File: src/rtl/sw_debounce.sv
// rtl/sw_debounce.sv - push-switch synchroniser and prescaled debounce FSM
// Emits a clean level plus one-cycle press/release pulses.
module sw_debounce #(
    parameter int SAMPLE_DIV = 4,
    parameter int STABLE_N   = 3
) (
    input  logic CLK,
    input  logic RST,
    input  logic SW_IN,
    output logic SW_LVL,
    output logic SW_PRESS,
    output logic SW_REL
);

    localparam int PW = (SAMPLE_DIV > 1) ? $clog2(SAMPLE_DIV) : 1;
    localparam int CW = $clog2(STABLE_N + 1);
    localparam logic [PW-1:0] PMAX = PW'(SAMPLE_DIV - 1);
    localparam logic [CW-1:0] SMAX = CW'(STABLE_N);

    typedef enum logic [1:0] {
        S_LOW    = 2'd0,
        S_CHK_HI = 2'd1,
        S_HIGH   = 2'd2,
        S_CHK_LO = 2'd3
    } state_t;

    logic          r_sync1;
    logic          r_sync2;
    logic [PW-1:0] r_pcnt;
    logic [CW-1:0] r_scnt;
    state_t        r_state;
    logic          r_lvl;
    logic          r_press;
    logic          r_rel;

    logic          w_tick;
    logic [CW-1:0] w_scnt_inc;

    assign w_tick     = (r_pcnt == PMAX);
    assign w_scnt_inc = r_scnt + CW'(1);

    assign SW_LVL   = r_lvl;
    assign SW_PRESS = r_press;
    assign SW_REL   = r_rel;

    always_ff @(posedge CLK or negedge RST) begin
        if (!RST) begin
            r_sync1 <= 1'b0;
            r_sync2 <= 1'b0;
        end else begin
            r_sync1 <= SW_IN;
            r_sync2 <= r_sync1;
        end
    end

    always_ff @(posedge CLK or negedge RST) begin
        if (!RST) begin
            r_pcnt <= '0;
        end else if (r_pcnt == PMAX) begin
            r_pcnt <= '0;
        end else begin
            r_pcnt <= r_pcnt + PW'(1);
        end
    end

    // Pulses clear every cycle; everything else moves only on a sample tick.
    always_ff @(posedge CLK or negedge RST) begin
        if (!RST) begin
            r_state <= S_LOW;
            r_scnt  <= '0;
            r_lvl   <= 1'b0;
            r_press <= 1'b0;
            r_rel   <= 1'b0;
        end else begin
            r_press <= 1'b0;
            r_rel   <= 1'b0;
            if (w_tick) begin
                case (r_state)
                    S_LOW: begin
                        if (r_sync2) begin
                            r_state <= S_CHK_HI;
                            r_scnt  <= CW'(1);
                        end
                    end
                    S_CHK_HI: begin
                        if (!r_sync2) begin
                            r_state <= S_LOW;
                            r_scnt  <= '0;
                        end else if (w_scnt_inc == SMAX) begin
                            r_state <= S_HIGH;
                            r_scnt  <= '0;
                            r_lvl   <= 1'b1;
                            r_press <= 1'b1;
                        end else begin
                            r_scnt  <= w_scnt_inc;
                        end
                    end
                    S_HIGH: begin
                        if (!r_sync2) begin
                            r_state <= S_CHK_LO;
                            r_scnt  <= CW'(1);
                        end
                    end
                    S_CHK_LO: begin
                        if (r_sync2) begin
                            r_state <= S_HIGH;
                            r_scnt  <= '0;
                        end else if (w_scnt_inc == SMAX) begin
                            r_state <= S_LOW;
                            r_scnt  <= '0;
                            r_lvl   <= 1'b0;
                            r_rel   <= 1'b1;
                        end else begin
                            r_scnt  <= w_scnt_inc;
                        end
                    end
                    default: begin
                        r_state <= S_LOW;
                        r_scnt  <= '0;
                    end
                endcase
            end
        end
    end

endmodule

File: config.mk
export PLATFORM = asap7
export DESIGN_NAME = sw_debounce
export DESIGN_NICKNAME = d
export VERILOG_FILES = /design/src/rtl/sw_debounce.sv
export SDC_FILE = /design/constraint.sdc
export NUM_CORES = 1
export LEC_CHECK = 0
export BUFFER_PORTS_ARGS = -buffer_cell BUFx4_ASAP7_75t_R
export CORE_AREA = 1.5 1.5 5.6 5.8
export CORNER = BC
export CTS_CLUSTER_DIAMETER = 40
export CTS_CLUSTER_SIZE = 25
export DETAILED_ROUTE_END_ITERATION = 10
export DIE_AREA = 0 0 7.1 7.3
export PLACE_DENSITY = 0.77
export SYNTH_ARGS = -nofsm -noshare
export SYNTH_HDL_FRONTEND = slang
export SYNTH_SLANG_ARGS = --single-unit
File: constraint.sdc
# times in ps, capacitances in fF
create_clock -name CLK -period 164 [get_ports CLK]
set_input_delay 41 -clock CLK [delete_from_list [all_inputs] [get_ports CLK]]
set_output_delay 41 -clock CLK [all_outputs]
set_load 5 [all_outputs]
* Yosys cells after proc, flatten, opt, wreduce, memory -nomap -nowiden
Index checks and enable logic that the tools add are counted.
** Cells by class
- Magnitude comparators :: 0
- Shifts and indexed selects :: 0
- Bitwise logic cells :: 0
- Muxes and demuxes :: 25
- $add $sub $neg :: 2
- Multipliers :: 0
- Reduce and logical (&&, ||, !) cells :: 5
- Divide/modulo/power cells :: 0
- Eq/ne operators :: 13
** Operators with widths (count)
- $mux W2 :: 11
- $pmux W2 S4 :: 2
- $ne A2 B2 Y1 const B :: 6
- $mux W1 :: 11
- $eq A2 B2 Y1 const B :: 4
- $ne A3 B3 Y1 const B :: 2
- $reduce_and A6 Y1 :: 1
- $reduce_and A5 Y1 :: 1
- $add A2 B1 Y2 const B :: 2
- $reduce_and A3 Y1 :: 1
- $eq A2 B1 Y1 const B :: 1
- $logic_not A2 Y1 :: 1
- $pmux W1 S2 :: 1
- $reduce_bool A2 Y1 :: 1
** Word-level totals
- Memory bits (read-only) :: 0
- Latch bits :: 0
- Word-level logic and storage cells :: 53
- Memory bits (writable) :: 0
- Register bits :: 11
- Memories kept :: 0
- Output and inout port bits :: 3
- Bits of input ports :: 3

* Logic depth before layout (Yosys ltp)
Gate-level depths: netlist of run 1.
- Depth after elaboration :: 6
- Depth in mapped cells :: 3
- Mapped depth without buffers :: 3

* Worst setup path before layout of run 1
Ideal clock, no wire load.
- Kind :: reg2reg
- Start point :: reg r_pcnt[0]
- End point :: reg r_state[1]
- Required time :: 148.8 ps
- Path buffers :: 0
- Library setup time :: 15.2 ps
- Period minus slack after synthesis :: 136.7 ps
- Stages on the path, launching flop included :: 4
- Arrival :: 121.5 ps
- Path slack :: 27.3 ps
- Path through :: DFFASRHQNx1 -> OR3x1 -> OR3x1 -> AOI21x1
** On the way
- Cells in the longest elaborated chain, start to end :: 2
** RTL lines
- start, declared :: RTL line 29 : logic [PW-1:0] r_pcnt;
- start signal, assigned :: RTL line 62 : r_pcnt <= r_pcnt + PW'(1);
- $eq A2 B2 Y1 :: RTL line 39 : assign w_tick = (r_pcnt == PMAX);
- $reduce_and A5 Y1 (no line)
- end signal, assigned :: RTL line 69 : r_state <= S_LOW;
- end signal, assigned :: RTL line 81 : r_state <= S_CHK_HI;
- end signal, assigned :: RTL line 87 : r_state <= S_LOW;
- end, declared :: RTL line 31 : state_t r_state;
No other way between the ends.
A chain may end at the register's enable or synchronous reset.

* Final worst setup path of run 1
- Start point :: reg r_lvl, in the netlist SW_LVL
- End point :: out SW_LVL
** RTL lines
- start, declared :: RTL line 32 : logic r_lvl;
- start signal, assigned :: RTL line 71 : r_lvl <= 1'b0;
- start signal, assigned :: RTL line 92 : r_lvl <= 1'b1;
- start signal, assigned :: RTL line 111 : r_lvl <= 1'b0;
- end, declared :: RTL line 10 : output logic SW_LVL,
No word-level cell between the ends.

==> results.rst, run 1 <==
.. list-table::
   :header-rows: 1

   * - Metric
     - Value
   * - Worst Setup Start Kind
     - register
   * - Most common cell in the synthesized netlist
     - DFFASRHQNx1_ASAP7_75t_R
   * - Clock latency at the later pin of the worst-skew pair
     - 29 ps
   * - Sequential cell area in the final layout
     - 4.17 um2
   * - Number of buffer cells added on primary ports
     - 5
   * - Starting utilization of the core area
     - 45.9%
   * - # hold bufs at CTS
     - 0
   * - Synth-to-Final Area Change
     - 29.3%
   * - Status
     - complete, no violations
   * - Max Cap Violations
     - 0
   * - M4 routed WL
     - 8 um
   * - NumNets Final
     - 67
   * - Synth Flop Type
     - DFFASRHQNx1_ASAP7_75t_R
   * - Maximum root-to-sink buffer count
     - 2
   * - Fraction of final layout cells sized beyond drive strength 1
     - 34.9%
   * - Syn Inst Count
     - 43
   * - Remaining routing DRC violations
     - 0
   * - Post-synthesis sequential area ratio
     - 55.4%
   * - Total power divided by cell area
     - 31400 mW/mm2
   * - Post-CTS Setup Inserts
     - 0
   * - Number of standard cells in the final layout excluding fillers
     - 93
   * - Per-cell routed wire length
     - 1.18 um
   * - Actual transition at the worst max-transition pin
     - 48.9 ps
   * - Pre-CTS setup slack
     - 22.9 ps
   * - Cell-by-cell trace of the critical path
     - INVx1 -> BUFx4
   * - Peak per-stage delay on the critical path
     - 39 ps
   * - Slowest cell on the critical path
     - DFFASRHQNx1_ASAP7_75t_R
   * - Number of cells after detailed placement
     - 89
   * - Die span in x
     - 7.10 um
   * - Final Max Slew Viols
     - 0
   * - Total number of yosys warnings
     - 1
   * - Residual overflow from global routing
     - 0
   * - Vertical die dimension
     - 7.30 um
   * - Data required time at the worst endpoint
     - 123 ps
   * - Number of buffers inserted during clock tree synthesis
     - 3
   * - Via count of the first global-routing pass
     - 412
   * - Final weighted congestion in routability-driven placement
     - 0.482
   * - Top achievable clock speed
     - 6.78 GHz
   * - Unique masters post-synth
     - 18
   * - Sort of element at the end of the critical path
     - primary output
   * - Maximum level of the CTS H-tree
     - 1
   * - GRT Total Usage
     - 2.98%
   * - Vias after detailed routing
     - 464
   * - Final total negative setup slack
     - 0 ps
   * - Number of rows in the core area
     - 15
   * - Clock edge transition at the registers on the reported setup and hold paths
     - 14 ps
   * - Routed vias/inst
     - 4.99
   * - Share of synthesized flip-flops with an asynchronous set or reset
     - 100%
   * - Fillers
     - 94
   * - CTS tree
     - done
   * - First-pass iteration count of the detailed router
     - 2
   * - Setup-failing EPs final
     - 0
   * - Total length of routed M3 wires
     - 55 um
   * - Syn Std Cell Area
     - 7.52 um2
   * - Worst IR drop on VDD
     - 6.83 mV
   * - Cts repair resizes
     - 0
   * - Worst path arrival time
     - 107 ps
   * - Worst min-delay path category
     - in2async
   * - Share of the clock period used by the worst path
     - 90.0%
   * - Initial detailed-routing violation count
     - 19
   * - Worst clock skew on the final layout
     - 1.52 ps
   * - Worst-case hold slack
     - 9.98 ps
   * - Post-layout minimum cycle time
     - 148 ps
   * - Top-area cell type share of the netlist area
     - 55.4%
   * - Top cell type by total area after synthesis
     - DFFASRHQNx1_ASAP7_75t_R
   * - Core Footprint
     - 16.4 um2
   * - Smallest setup slack after layout
     - 16.4 ps
   * - Final Hold Viols
     - 0
   * - Detailed-route wire length
     - 110 um
   * - Area of the multi-input gates
     - 2.92 um2
   * - Antenna diode count
     - 0
   * - Maximum fanout along the worst path
     - 3
   * - Full die area
     - 51.8 um2
   * - HPWL after DPL
     - 91.2 um
   * - Clk sinks
     - 11
   * - I/O pins
     - 6
   * - Global-route wire length before repair
     - 185 um
   * - Relative slew slack
     - 84.7%
   * - Flops & latches, synth
     - 11
   * - Routed length on M2
     - 44 um
   * - PnR Total Power
     - 0.000305 W
   * - Ranking of synthesized cells by area
     - DFFASRHQNx1_ASAP7_75t_R (55%), INVx1_ASAP7_75t_R (5.2%), XOR2x2_ASAP7_75t_R (4.3%)
   * - Avg Cell Area, Syn
     - 0.175 um2
   * - Type of the worst setup path
     - reg2out
   * - Standby leakage power
     - 4.04 nW
   * - Number of antenna-violating nets in the routed design
     - 0
   * - RSZ-0062 raised after global routing
     - no
   * - Largest net degree at the start of global routing
     - 12
   * - Clk root buf
     - BUFx2_ASAP7_75t_R
   * - Most used standard cells in the synthesized netlist
     - DFFASRHQNx1_ASAP7_75t_R (11), INVx1_ASAP7_75t_R (9), OA21x2_ASAP7_75t_R (3)
layer usage:
layer / up-vias / GRT usage (%) / share of wire (%)
M3: 17 / 5.42 / 50
M4: 4 / 1.87 / 7.3
M6: 0 / 0 / 0
M1: 171 / - / -
M2: 272 / 6.12 / 40
M7: - / 0 / 0
M5: 0 / 1.27 / 0.91
worst max-delay path, delay by kind of cell (launching register included):
kind | cells | cell delay [ps]
DFF | 1 | 39
buffers and inverters | 2 | 37
final timing paths:
| path | startpoint | end | slack, ps | depth (start not counted) |
|---|---|---|---|---|
| worst min-delay path | RST | SW_PRESS | 10 | 1 |
| worst max-delay path | SW_LVL | SW_LVL | 16 | 2 |
| min in group CLK | SW_IN | r_sync1 | 15 | 1 |
| worst min register to register | r_sync1 | r_sync2 | 33 | 1 |
| max in group asynchronous | RST | r_pcnt[0] | 142 | 1 |
| worst max register to register | r_pcnt[0] | r_state[1] | 20 | 3 |
placed cells by master (no fill, tap or decap):
master                   instances
OR3x1_ASAP7_75t_R                2
AOI21x1_ASAP7_75t_R              2
AND5x1_ASAP7_75t_R               1
XOR2x2_ASAP7_75t_R               2
BUFx3_ASAP7_75t_R                1
TIEHIx1_ASAP7_75t_R             11
AND4x1_ASAP7_75t_R               1
NOR3x2_ASAP7_75t_R               1
BUFx4_ASAP7_75t_R                5
DFFASRHQNx1_ASAP7_75t_R         11
AO211x2_ASAP7_75t_R              1
AND5x2_ASAP7_75t_R               1
OA21x2_ASAP7_75t_R               3
NOR2x1_ASAP7_75t_R               2
AO21x2_ASAP7_75t_R               1
NAND3x1_ASAP7_75t_R              1
AO21x1_ASAP7_75t_R               1
OA211x2_ASAP7_75t_R              2
BUFx2_ASAP7_75t_R                4
INVx1_ASAP7_75t_R                9
AND2x2_ASAP7_75t_R               1
stage by stage:
stage | area (um2) | util, %
after CTS | 9.72 | 59.3
after global placement | 9.43 | 57.5
after global routing | 9.72 | 59.3
after detailed placement | 9.43 | 57.5
final | 9.72 | 59.3
after floorplan | 7.96 | -
report_power, final:
part           internal [W]  switching (W)  total (W)
sequential         0.000112      0.0000331   0.000145
clock             0.0000323      0.0000324  0.0000647
combinational     0.0000490      0.0000468  0.0000958
logic make-up after synthesis:
logic type | Yosys count | synth area share, %
flops | 11 | 55.4
compound gates | 10 | 15.9
simple gates | 10 | 18.6
buf+inv | 9 | 5.23
xor+xnor | 2 | 4.26
other cells | 1 | 0.581
final cells by class:
type | count | area share, %
Clock buffer | 4 | 3.00
Inverter | 9 | 4.05
Multi-Input combinational cell | 22 | 30.0
Sequential cell | 11 | 42.9
Tap cell | 30 | 9.00
Tie cell | 11 | 4.95
Timing Repair Buffer | 6 | 6.15
flip-flops by register name, indices dropped and copies added, names as in the netlist:
register  cells
r_sync2       1
SW_REL        1
SW_LVL        1
r_scnt        2
r_pcnt        2
r_state       2
SW_PRESS      1
r_sync1       1
Note: power is estimated with default switching activity, not from simulation.
==> run 2, diff against run 1 <==
--- a/config.mk
+++ b/config.mk
@@ -9,10 +9,12 @@
 export CORE_AREA = 1.5 1.5 5.6 5.8
 export CORNER = BC
 export CTS_CLUSTER_DIAMETER = 40
-export CTS_CLUSTER_SIZE = 25
+export CTS_CLUSTER_SIZE = 10
 export DETAILED_ROUTE_END_ITERATION = 10
 export DIE_AREA = 0 0 7.1 7.3
+export HOLD_SLACK_MARGIN = 3.0
 export PLACE_DENSITY = 0.77
+export SETUP_SLACK_MARGIN = 20.0
 export SYNTH_ARGS = -nofsm -noshare
 export SYNTH_HDL_FRONTEND = slang
 export SYNTH_SLANG_ARGS = --single-unit
==> results.rst, run 2 (synthesis gave the netlist of run 1 again) <==
.. list-table::
   :header-rows: 1

   * - Metric
     - Value
   * - GRT Total Usage
     - 2.97%
   * - Full die area
     - 51.8 um2
   * - Global-route wire length before repair
     - 184 um
   * - Worst Setup Start Kind
     - register
   * - Sequential cell area in the final layout
     - 4.17 um2
   * - Reg-to-reg startpoint
     - r_pcnt[0]
   * - First-pass iteration count of the detailed router
     - 2
   * - NumNets Final
     - 68
   * - Detailed-route wire length
     - 109 um
   * - Standby leakage power
     - 4.25 nW
   * - Area of the multi-input gates
     - 2.92 um2
   * - Die span in x
     - 7.10 um
   * - Starting utilization of the core area
     - 45.9%
   * - Initial detailed-routing violation count
     - 27
   * - Final total negative setup slack
     - 0 ps
   * - Fraction of final layout cells sized beyond drive strength 1
     - 37.5%
   * - Actual transition at the worst max-transition pin
     - 49.2 ps
   * - Number of rows in the core area
     - 15
   * - Vertical die dimension
     - 7.30 um
   * - Most numerous cell on the critical path
     - OR3x1_ASAP7_75t_R
   * - Final Hold Viols
     - 0
   * - Sort of element at the end of the critical path
     - register
   * - Clk root buf
     - BUFx2_ASAP7_75t_R
   * - Total power divided by cell area
     - 31100 mW/mm2
   * - Setup-failing EPs final
     - 0
   * - Peak per-stage delay on the critical path
     - 61 ps
   * - Final Max Slew Viols
     - 0
   * - Vias after detailed routing
     - 467
   * - Maximum root-to-sink buffer count
     - 2
   * - Via count of the first global-routing pass
     - 412
   * - Routed vias/inst
     - 4.97
   * - Data required time at the worst endpoint
     - 180 ps
   * - Number of antenna-violating nets in the routed design
     - 0
   * - Antenna diode count
     - 0
   * - Status
     - complete, no violations
   * - Worst IR drop on VDD
     - 6.83 mV
   * - Remaining routing DRC violations
     - 0
   * - HPWL after DPL
     - 91.2 um
   * - Number of standard cells in the final layout excluding fillers
     - 94
   * - Clk sinks
     - 11
   * - Post-layout minimum cycle time
     - 144 ps
   * - CTS tree
     - done
   * - Number of buffers inserted during clock tree synthesis
     - 3
   * - RSZ-0062 raised after global routing
     - yes
   * - CP bufs+invs
     - 0
   * - Fillers
     - 94
   * - Per-cell routed wire length
     - 1.16 um
   * - Core Footprint
     - 16.4 um2
   * - Cell-by-cell trace of the critical path
     - OR3x1 -> OR3x1 -> AOI21x1
   * - I/O pins
     - 6
   * - Maximum level of the CTS H-tree
     - 1
   * - Final weighted congestion in routability-driven placement
     - 0.482
   * - Worst min-delay path category
     - in2async
   * - Worst path top cell family by delay
     - flip-flops
   * - Clock edge transition at the registers on the reported setup and hold paths
     - 14 ps
   * - Share of the clock period used by the worst path
     - 87.7%
   * - Top achievable clock speed
     - 6.95 GHz
   * - Worst clock skew on the final layout
     - 1.51 ps
   * - Worst-case hold slack
     - 9.99 ps
   * - Residual overflow from global routing
     - 0
   * - # hold bufs at CTS
     - 0
   * - Maximum fanout along the worst path
     - 5
   * - Slowest cell on the critical path
     - DFFASRHQNx1_ASAP7_75t_R
   * - Relative slew slack
     - 84.6%
   * - Largest net degree at the start of global routing
     - 12
   * - Worst path arrival time
     - 160 ps
   * - Commonest cells after routing, fill and taps aside
     - DFFASRHQNx1_ASAP7_75t_R (11), TIEHIx1_ASAP7_75t_R (11), INVx1_ASAP7_75t_R (8), BUFx2_ASAP7_75t_R (4), BUFx4_ASAP7_75t_R (4)
   * - Number of buffer cells added on primary ports
     - 5
   * - Clock latency at the later pin of the worst-skew pair
     - 29 ps
   * - Type of the worst setup path
     - reg2reg
   * - Leading registers by flop count
     - r_pcnt (2), r_scnt (2), r_state (2)
   * - Number of cells after detailed placement
     - 89
   * - Synth-to-Final Area Change
     - 30.8%
   * - Max Cap Violations
     - 0
   * - Launch point of the critical path
     - r_pcnt[0]
-- run 2: cell count changes in the layout (fill, tap and decap cells not counted), sizes merged --
cell | before | now
BUF | 10 | 11
-- run 2: worst paths after layout --
| path | to | slack [ps] | cells after the start |
|---|---|---|---|
| max | r_state[1] | 20 | 3 |
| min | SW_PRESS | 10 | 1 |
| max reg2reg | r_state[1] | 20 | 3 |
| min reg2reg | r_sync2 | 33 | 1 |
| max in group asynchronous | r_pcnt[0] | 142 | 1 |
| min in group CLK | r_sync1 | 15 | 1 |
-- run 2: layout make-up --
type,count,share of cell area [%]
Sequential cell,11,42.4
Inverter,9,4.15
Tie cell,11,4.89
Multi-Input combinational cell,22,29.6
Tap cell,30,8.89
Clock buffer,4,2.96
Timing Repair Buffer,7,7.11
-- run 2: through the flow --
stage          util [%]  area, um2  setup WS [ps]  total power, W
5_1_grt            60.0       9.84           17.6        0.000317
4_1_cts            59.5       9.75           20.1        0.000306
2_1_floorplan         -       7.96           27.3        0.000221
3_5_place_dp       57.5       9.43           22.9        0.000242
6_report           60.0       9.84           20.2        0.000306
3_3_place_gp       57.5       9.43           24.3        0.000241
-- run 2: per-layer routing --
layer / up-vias / track usage [%] / wire length, um
M7: - / 0 / 0
M6: 0 / 0 / 0
M5: 0 / 1.27 / 1
M4: 4 / 1.87 / 8
M3: 19 / 5.42 / 55
M2: 271 / 6.05 / 44
M1: 173 / - / -
-- run 2: worst reg2reg max path, stage by stage (launching register included) --
cell and delay, ps:
DFFASRHQNx1_ASAP7_75t_R 61, OR3x1_ASAP7_75t_R 33, OR3x1_ASAP7_75t_R 26, AOI21x1_ASAP7_75t_R 10
-- run 2: timing repair --
action,CTS,global route
setup buffers,0,1
endpoints found under the setup margin,1,3
pin swaps,0,3
gates resized for setup,2,0
-- run 2: where the power goes --
group	switching (W)	leakage, nW	total, W	internal (W)
Clock	0.0000323	0.174	0.0000646	0.0000323
Sequential	0.0000330	1.28	0.000145	0.000112
Combinational	0.0000468	2.80	0.0000966	0.0000498
==> run 3, diff against run 2 <==
--- a/config.mk
+++ b/config.mk
@@ -5,15 +5,16 @@
 export SDC_FILE = /design/constraint.sdc
 export NUM_CORES = 1
 export LEC_CHECK = 0
+export ABC_AREA = 1
 export BUFFER_PORTS_ARGS = -buffer_cell BUFx4_ASAP7_75t_R
-export CORE_AREA = 1.5 1.5 5.6 5.8
+export CORE_MARGIN = 1.5
+export CORE_UTILIZATION = 50
 export CORNER = BC
 export CTS_CLUSTER_DIAMETER = 40
 export CTS_CLUSTER_SIZE = 10
 export DETAILED_ROUTE_END_ITERATION = 10
-export DIE_AREA = 0 0 7.1 7.3
 export HOLD_SLACK_MARGIN = 3.0
-export PLACE_DENSITY = 0.77
+export PLACE_DENSITY = 0.82
 export SETUP_SLACK_MARGIN = 20.0
 export SYNTH_ARGS = -nofsm -noshare
 export SYNTH_HDL_FRONTEND = slang
==> results.rst, run 3 <==
.. list-table::
   :header-rows: 1

   * - Metric
     - Value
   * - Top-area cell type share of the netlist area
     - 49.2%
   * - First-pass iteration count of the detailed router
     - 2
   * - Synth Flop Type
     - DFFASRHQNx1_ASAP7_75t_R
   * - Pre-CTS setup slack
     - 25.4 ps
   * - Sort of element at the end of the critical path
     - register
   * - HPWL after DPL
     - 93.4 um
   * - Remaining routing DRC violations
     - 0
   * - Worst min-delay path category
     - in2async
   * - Maximum fanout along the worst path
     - 5
   * - Fillers
     - 83
   * - Share of synthesized flip-flops with an asynchronous set or reset
     - 100%
   * - Smallest setup slack after layout
     - 23.1 ps
   * - Clk sinks
     - 11
   * - # hold bufs at CTS
     - 0
   * - Setup-failing EPs final
     - 0
   * - Final total negative setup slack
     - 0 ps
   * - Initial detailed-routing violation count
     - 1
   * - Power share of the sequential group
     - 40.7%
   * - Actual transition at the worst max-transition pin
     - 50.8 ps
   * - Full die area
     - 50.6 um2
   * - Cell internal pwr
     - 0.000199 W
   * - Number of antenna-violating nets in the routed design
     - 0
   * - Residual overflow from global routing
     - 0
   * - Syn Std Cell Area
     - 8.47 um2
   * - Maximum root-to-sink buffer count
     - 2
   * - Switching power summed over all nets
     - 0.000146 W
   * - Share of the clock period used by the worst path
     - 85.9%
   * - Top achievable clock speed
     - 7.10 GHz
   * - Vertical die dimension
     - 7.12 um
   * - Total number of yosys warnings
     - 1
   * - Cell-by-cell trace of the critical path
     - XNOR2x1 -> NAND2x1 -> AOI21x1 -> NOR2x1
   * - Total power divided by cell area
     - 33000 mW/mm2
   * - Standby leakage power
     - 4.59 nW
   * - Switching power share of the total
     - 42.4%
   * - Most used standard cells in the synthesized netlist
     - DFFASRHQNx1_ASAP7_75t_R (11), INVx1_ASAP7_75t_R (10), NAND2x1_ASAP7_75t_R (6), NOR2x1_ASAP7_75t_R (6), AOI21x1_ASAP7_75t_R (4)
   * - Number of buffer cells added on primary ports
     - 5
   * - Antenna diode count
     - 0
   * - Clock edge transition at the registers on the reported setup and hold paths
     - 15 ps
   * - NumNets Final
     - 79
   * - Via count of the first global-routing pass
     - 472
   * - Worst path arrival time
     - 158 ps
   * - Max Cap Violations
     - 0
   * - Data required time at the worst endpoint
     - 181 ps
   * - Type of the worst setup path
     - reg2reg
   * - Number of rows in the core area
     - 14
   * - I/O pins
     - 6
   * - Unique masters post-synth
     - 18
   * - Maximum level of the CTS H-tree
     - 1
   * - Most common cell in the synthesized netlist
     - DFFASRHQNx1_ASAP7_75t_R
   * - Final Hold Viols
     - 0
   * - Core Footprint
     - 15.5 um2
   * - Commonest cells after routing, fill and taps aside
     - DFFASRHQNx1_ASAP7_75t_R (11), TIEHIx1_ASAP7_75t_R (11), INVx1_ASAP7_75t_R (10), NAND2x1_ASAP7_75t_R (6), NOR2x1_ASAP7_75t_R (6)
   * - Worst Setup Start Kind
     - register
   * - Synth-to-Final Area Change
     - 23.8%
   * - Clk network pwr share
     - 19.0%
   * - Final Core Density
     - 67.6%
   * - CTS tree
     - done
   * - Per-cell routed wire length
     - 1.07 um
   * - Avg Cell Area, Syn
     - 0.151 um2
   * - Relative slew slack
     - 84.1%
   * - Post-synthesis sequential area ratio
     - 49.2%
   * - Global-route wire length before repair
     - 191 um
   * - Die span in x
     - 7.12 um
   * - Final Max Slew Viols
     - 0
   * - Ranking of synthesized cells by area
     - DFFASRHQNx1_ASAP7_75t_R (49%), NAND2x1_ASAP7_75t_R (6.2%), NOR2x1_ASAP7_75t_R (6.2%)
   * - Vias after detailed routing
     - 482
   * - Clock latency at the later pin of the worst-skew pair
     - 29 ps
   * - Clk root buf
     - BUFx2_ASAP7_75t_R
   * - Worst IR drop on VDD
     - 7.07 mV
   * - Number of buffers inserted during clock tree synthesis
     - 3
   * - Leading registers by flop count
     - r_pcnt (2), r_scnt (2), r_state (2)
   * - Post-layout minimum cycle time
     - 141 ps
   * - Syn Inst Count
     - 56
   * - Worst clock skew on the final layout
     - 1.47 ps
   * - Starting utilization of the core area
     - 54.6%
   * - Top cell type by total area after synthesis
     - DFFASRHQNx1_ASAP7_75t_R
   * - Peak per-stage delay on the critical path
     - 58 ps
   * - Fraction of final layout cells sized beyond drive strength 1
     - 25.3%
   * - Largest net degree at the start of global routing
     - 12
   * - GRT Total Usage
     - 3.08%
   * - Detailed-route wire length
     - 110 um
   * - Routed vias/inst
     - 4.68
   * - Flops & latches, synth
     - 11
   * - RSZ-0062 raised after global routing
     - no
   * - Combinational share of power
     - 40.3%
   * - Final weighted congestion in routability-driven placement
     - 0.519
   * - Status
     - complete, no violations
   * - Slowest cell on the critical path
     - DFFASRHQNx1_ASAP7_75t_R
==> run 3: changes by cell type after synthesis, sizes merged, moves of 2 or more <==
cell / before / now
AND3: 0 / 2
AND5: 2 / 0
AO21: 2 / 0
AOI21: 2 / 4
INV: 9 / 12
NAND2: 0 / 6
NOR2: 2 / 9
OA21: 3 / 1
OA211: 2 / 0
OAI21: 0 / 2
==> run 3: cell families (layout without fill, tap and decap cells) <==
kind of cell	after synthesis	count (layout)	synth area share, %
simple gates	21	21	26.5
flops	11	11	49.2
xor+xnor	3	3	5.85
other cells	1	11	0.516
compound gates	7	7	9.47
buf+inv	13	22	8.43
==> run 3: area by class of cell <==
type / count / area [um2] / area share, %
Sequential cell: 11 / 4.17 / 39.8
Multi-Input combinational cell: 31 / 3.54 / 33.8
Tap cell: 28 / 0.816 / 7.79
Timing Repair Buffer: 6 / 0.612 / 5.84
Inverter: 12 / 0.569 / 5.42
Tie cell: 11 / 0.481 / 4.59
Clock buffer: 4 / 0.292 / 2.78
==> run 3: final timing paths <==
check	startpoint	to	slack [ps]	depth (start not counted)
hold reg to reg	r_sync1	r_sync2	31	1
setup reg to reg	r_state[1]	r_scnt[0]	23	4
min in group CLK	SW_IN	r_sync1	14	1
max in group asynchronous	RST	SW_REL	142	1
setup / recovery	r_state[1]	r_scnt[0]	23	4
hold / removal	RST	r_pcnt[0]	9	1
==> run 3: critical path, delay by kind of cell (launching register included) <==
family           cells  cell delay, ps
AO/OA/AOI/OAI        1              10
XOR/XNOR             1              35
flip-flops           1              58
AND/OR/NAND/NOR      2              25
==> run 3: timing repair <==
| item | 4_1_cts | 5_1_grt |
|---|---|---|
| setup endpoints to repair | 1 | 1 |
| setup buffers | 1 | 0 |
| resized for setup | 0 | 1 |
==> run 3: power groups by stage <==
stage	logic (W)	registers (W)	clock network [W]
global placement	0.000130	0.000142	0
CTS	0.000139	0.000141	0.0000668
detailed placement	0.000132	0.000143	0
finish	0.000139	0.000141	0.0000655
global route	0.000145	0.000142	0.0000699
floorplan	0.000135	0.000131	0
==> run 3: stage by stage <==
stage          hold slack, ps  power (W)  std cells  cell area [um2]
3_5_place_dp             31.4   0.000275         98             10.1
3_3_place_gp             31.1   0.000272         98             10.1
4_1_cts                  9.14   0.000347        103             10.5
6_report                 9.44   0.000346        103             10.5
5_1_grt                  9.64   0.000357        103             10.5
2_1_floorplan            24.1   0.000267         66             8.91
==> run 3: metal layers <==
metal	track usage [%]	wire, um	vias to the layer above
M1	-	-	191
M2	5.29	38	264
M3	7.07	59	22
M4	1.17	9	5
M5	1.27	2	0
M6	0	0	0
M7	0	0	-
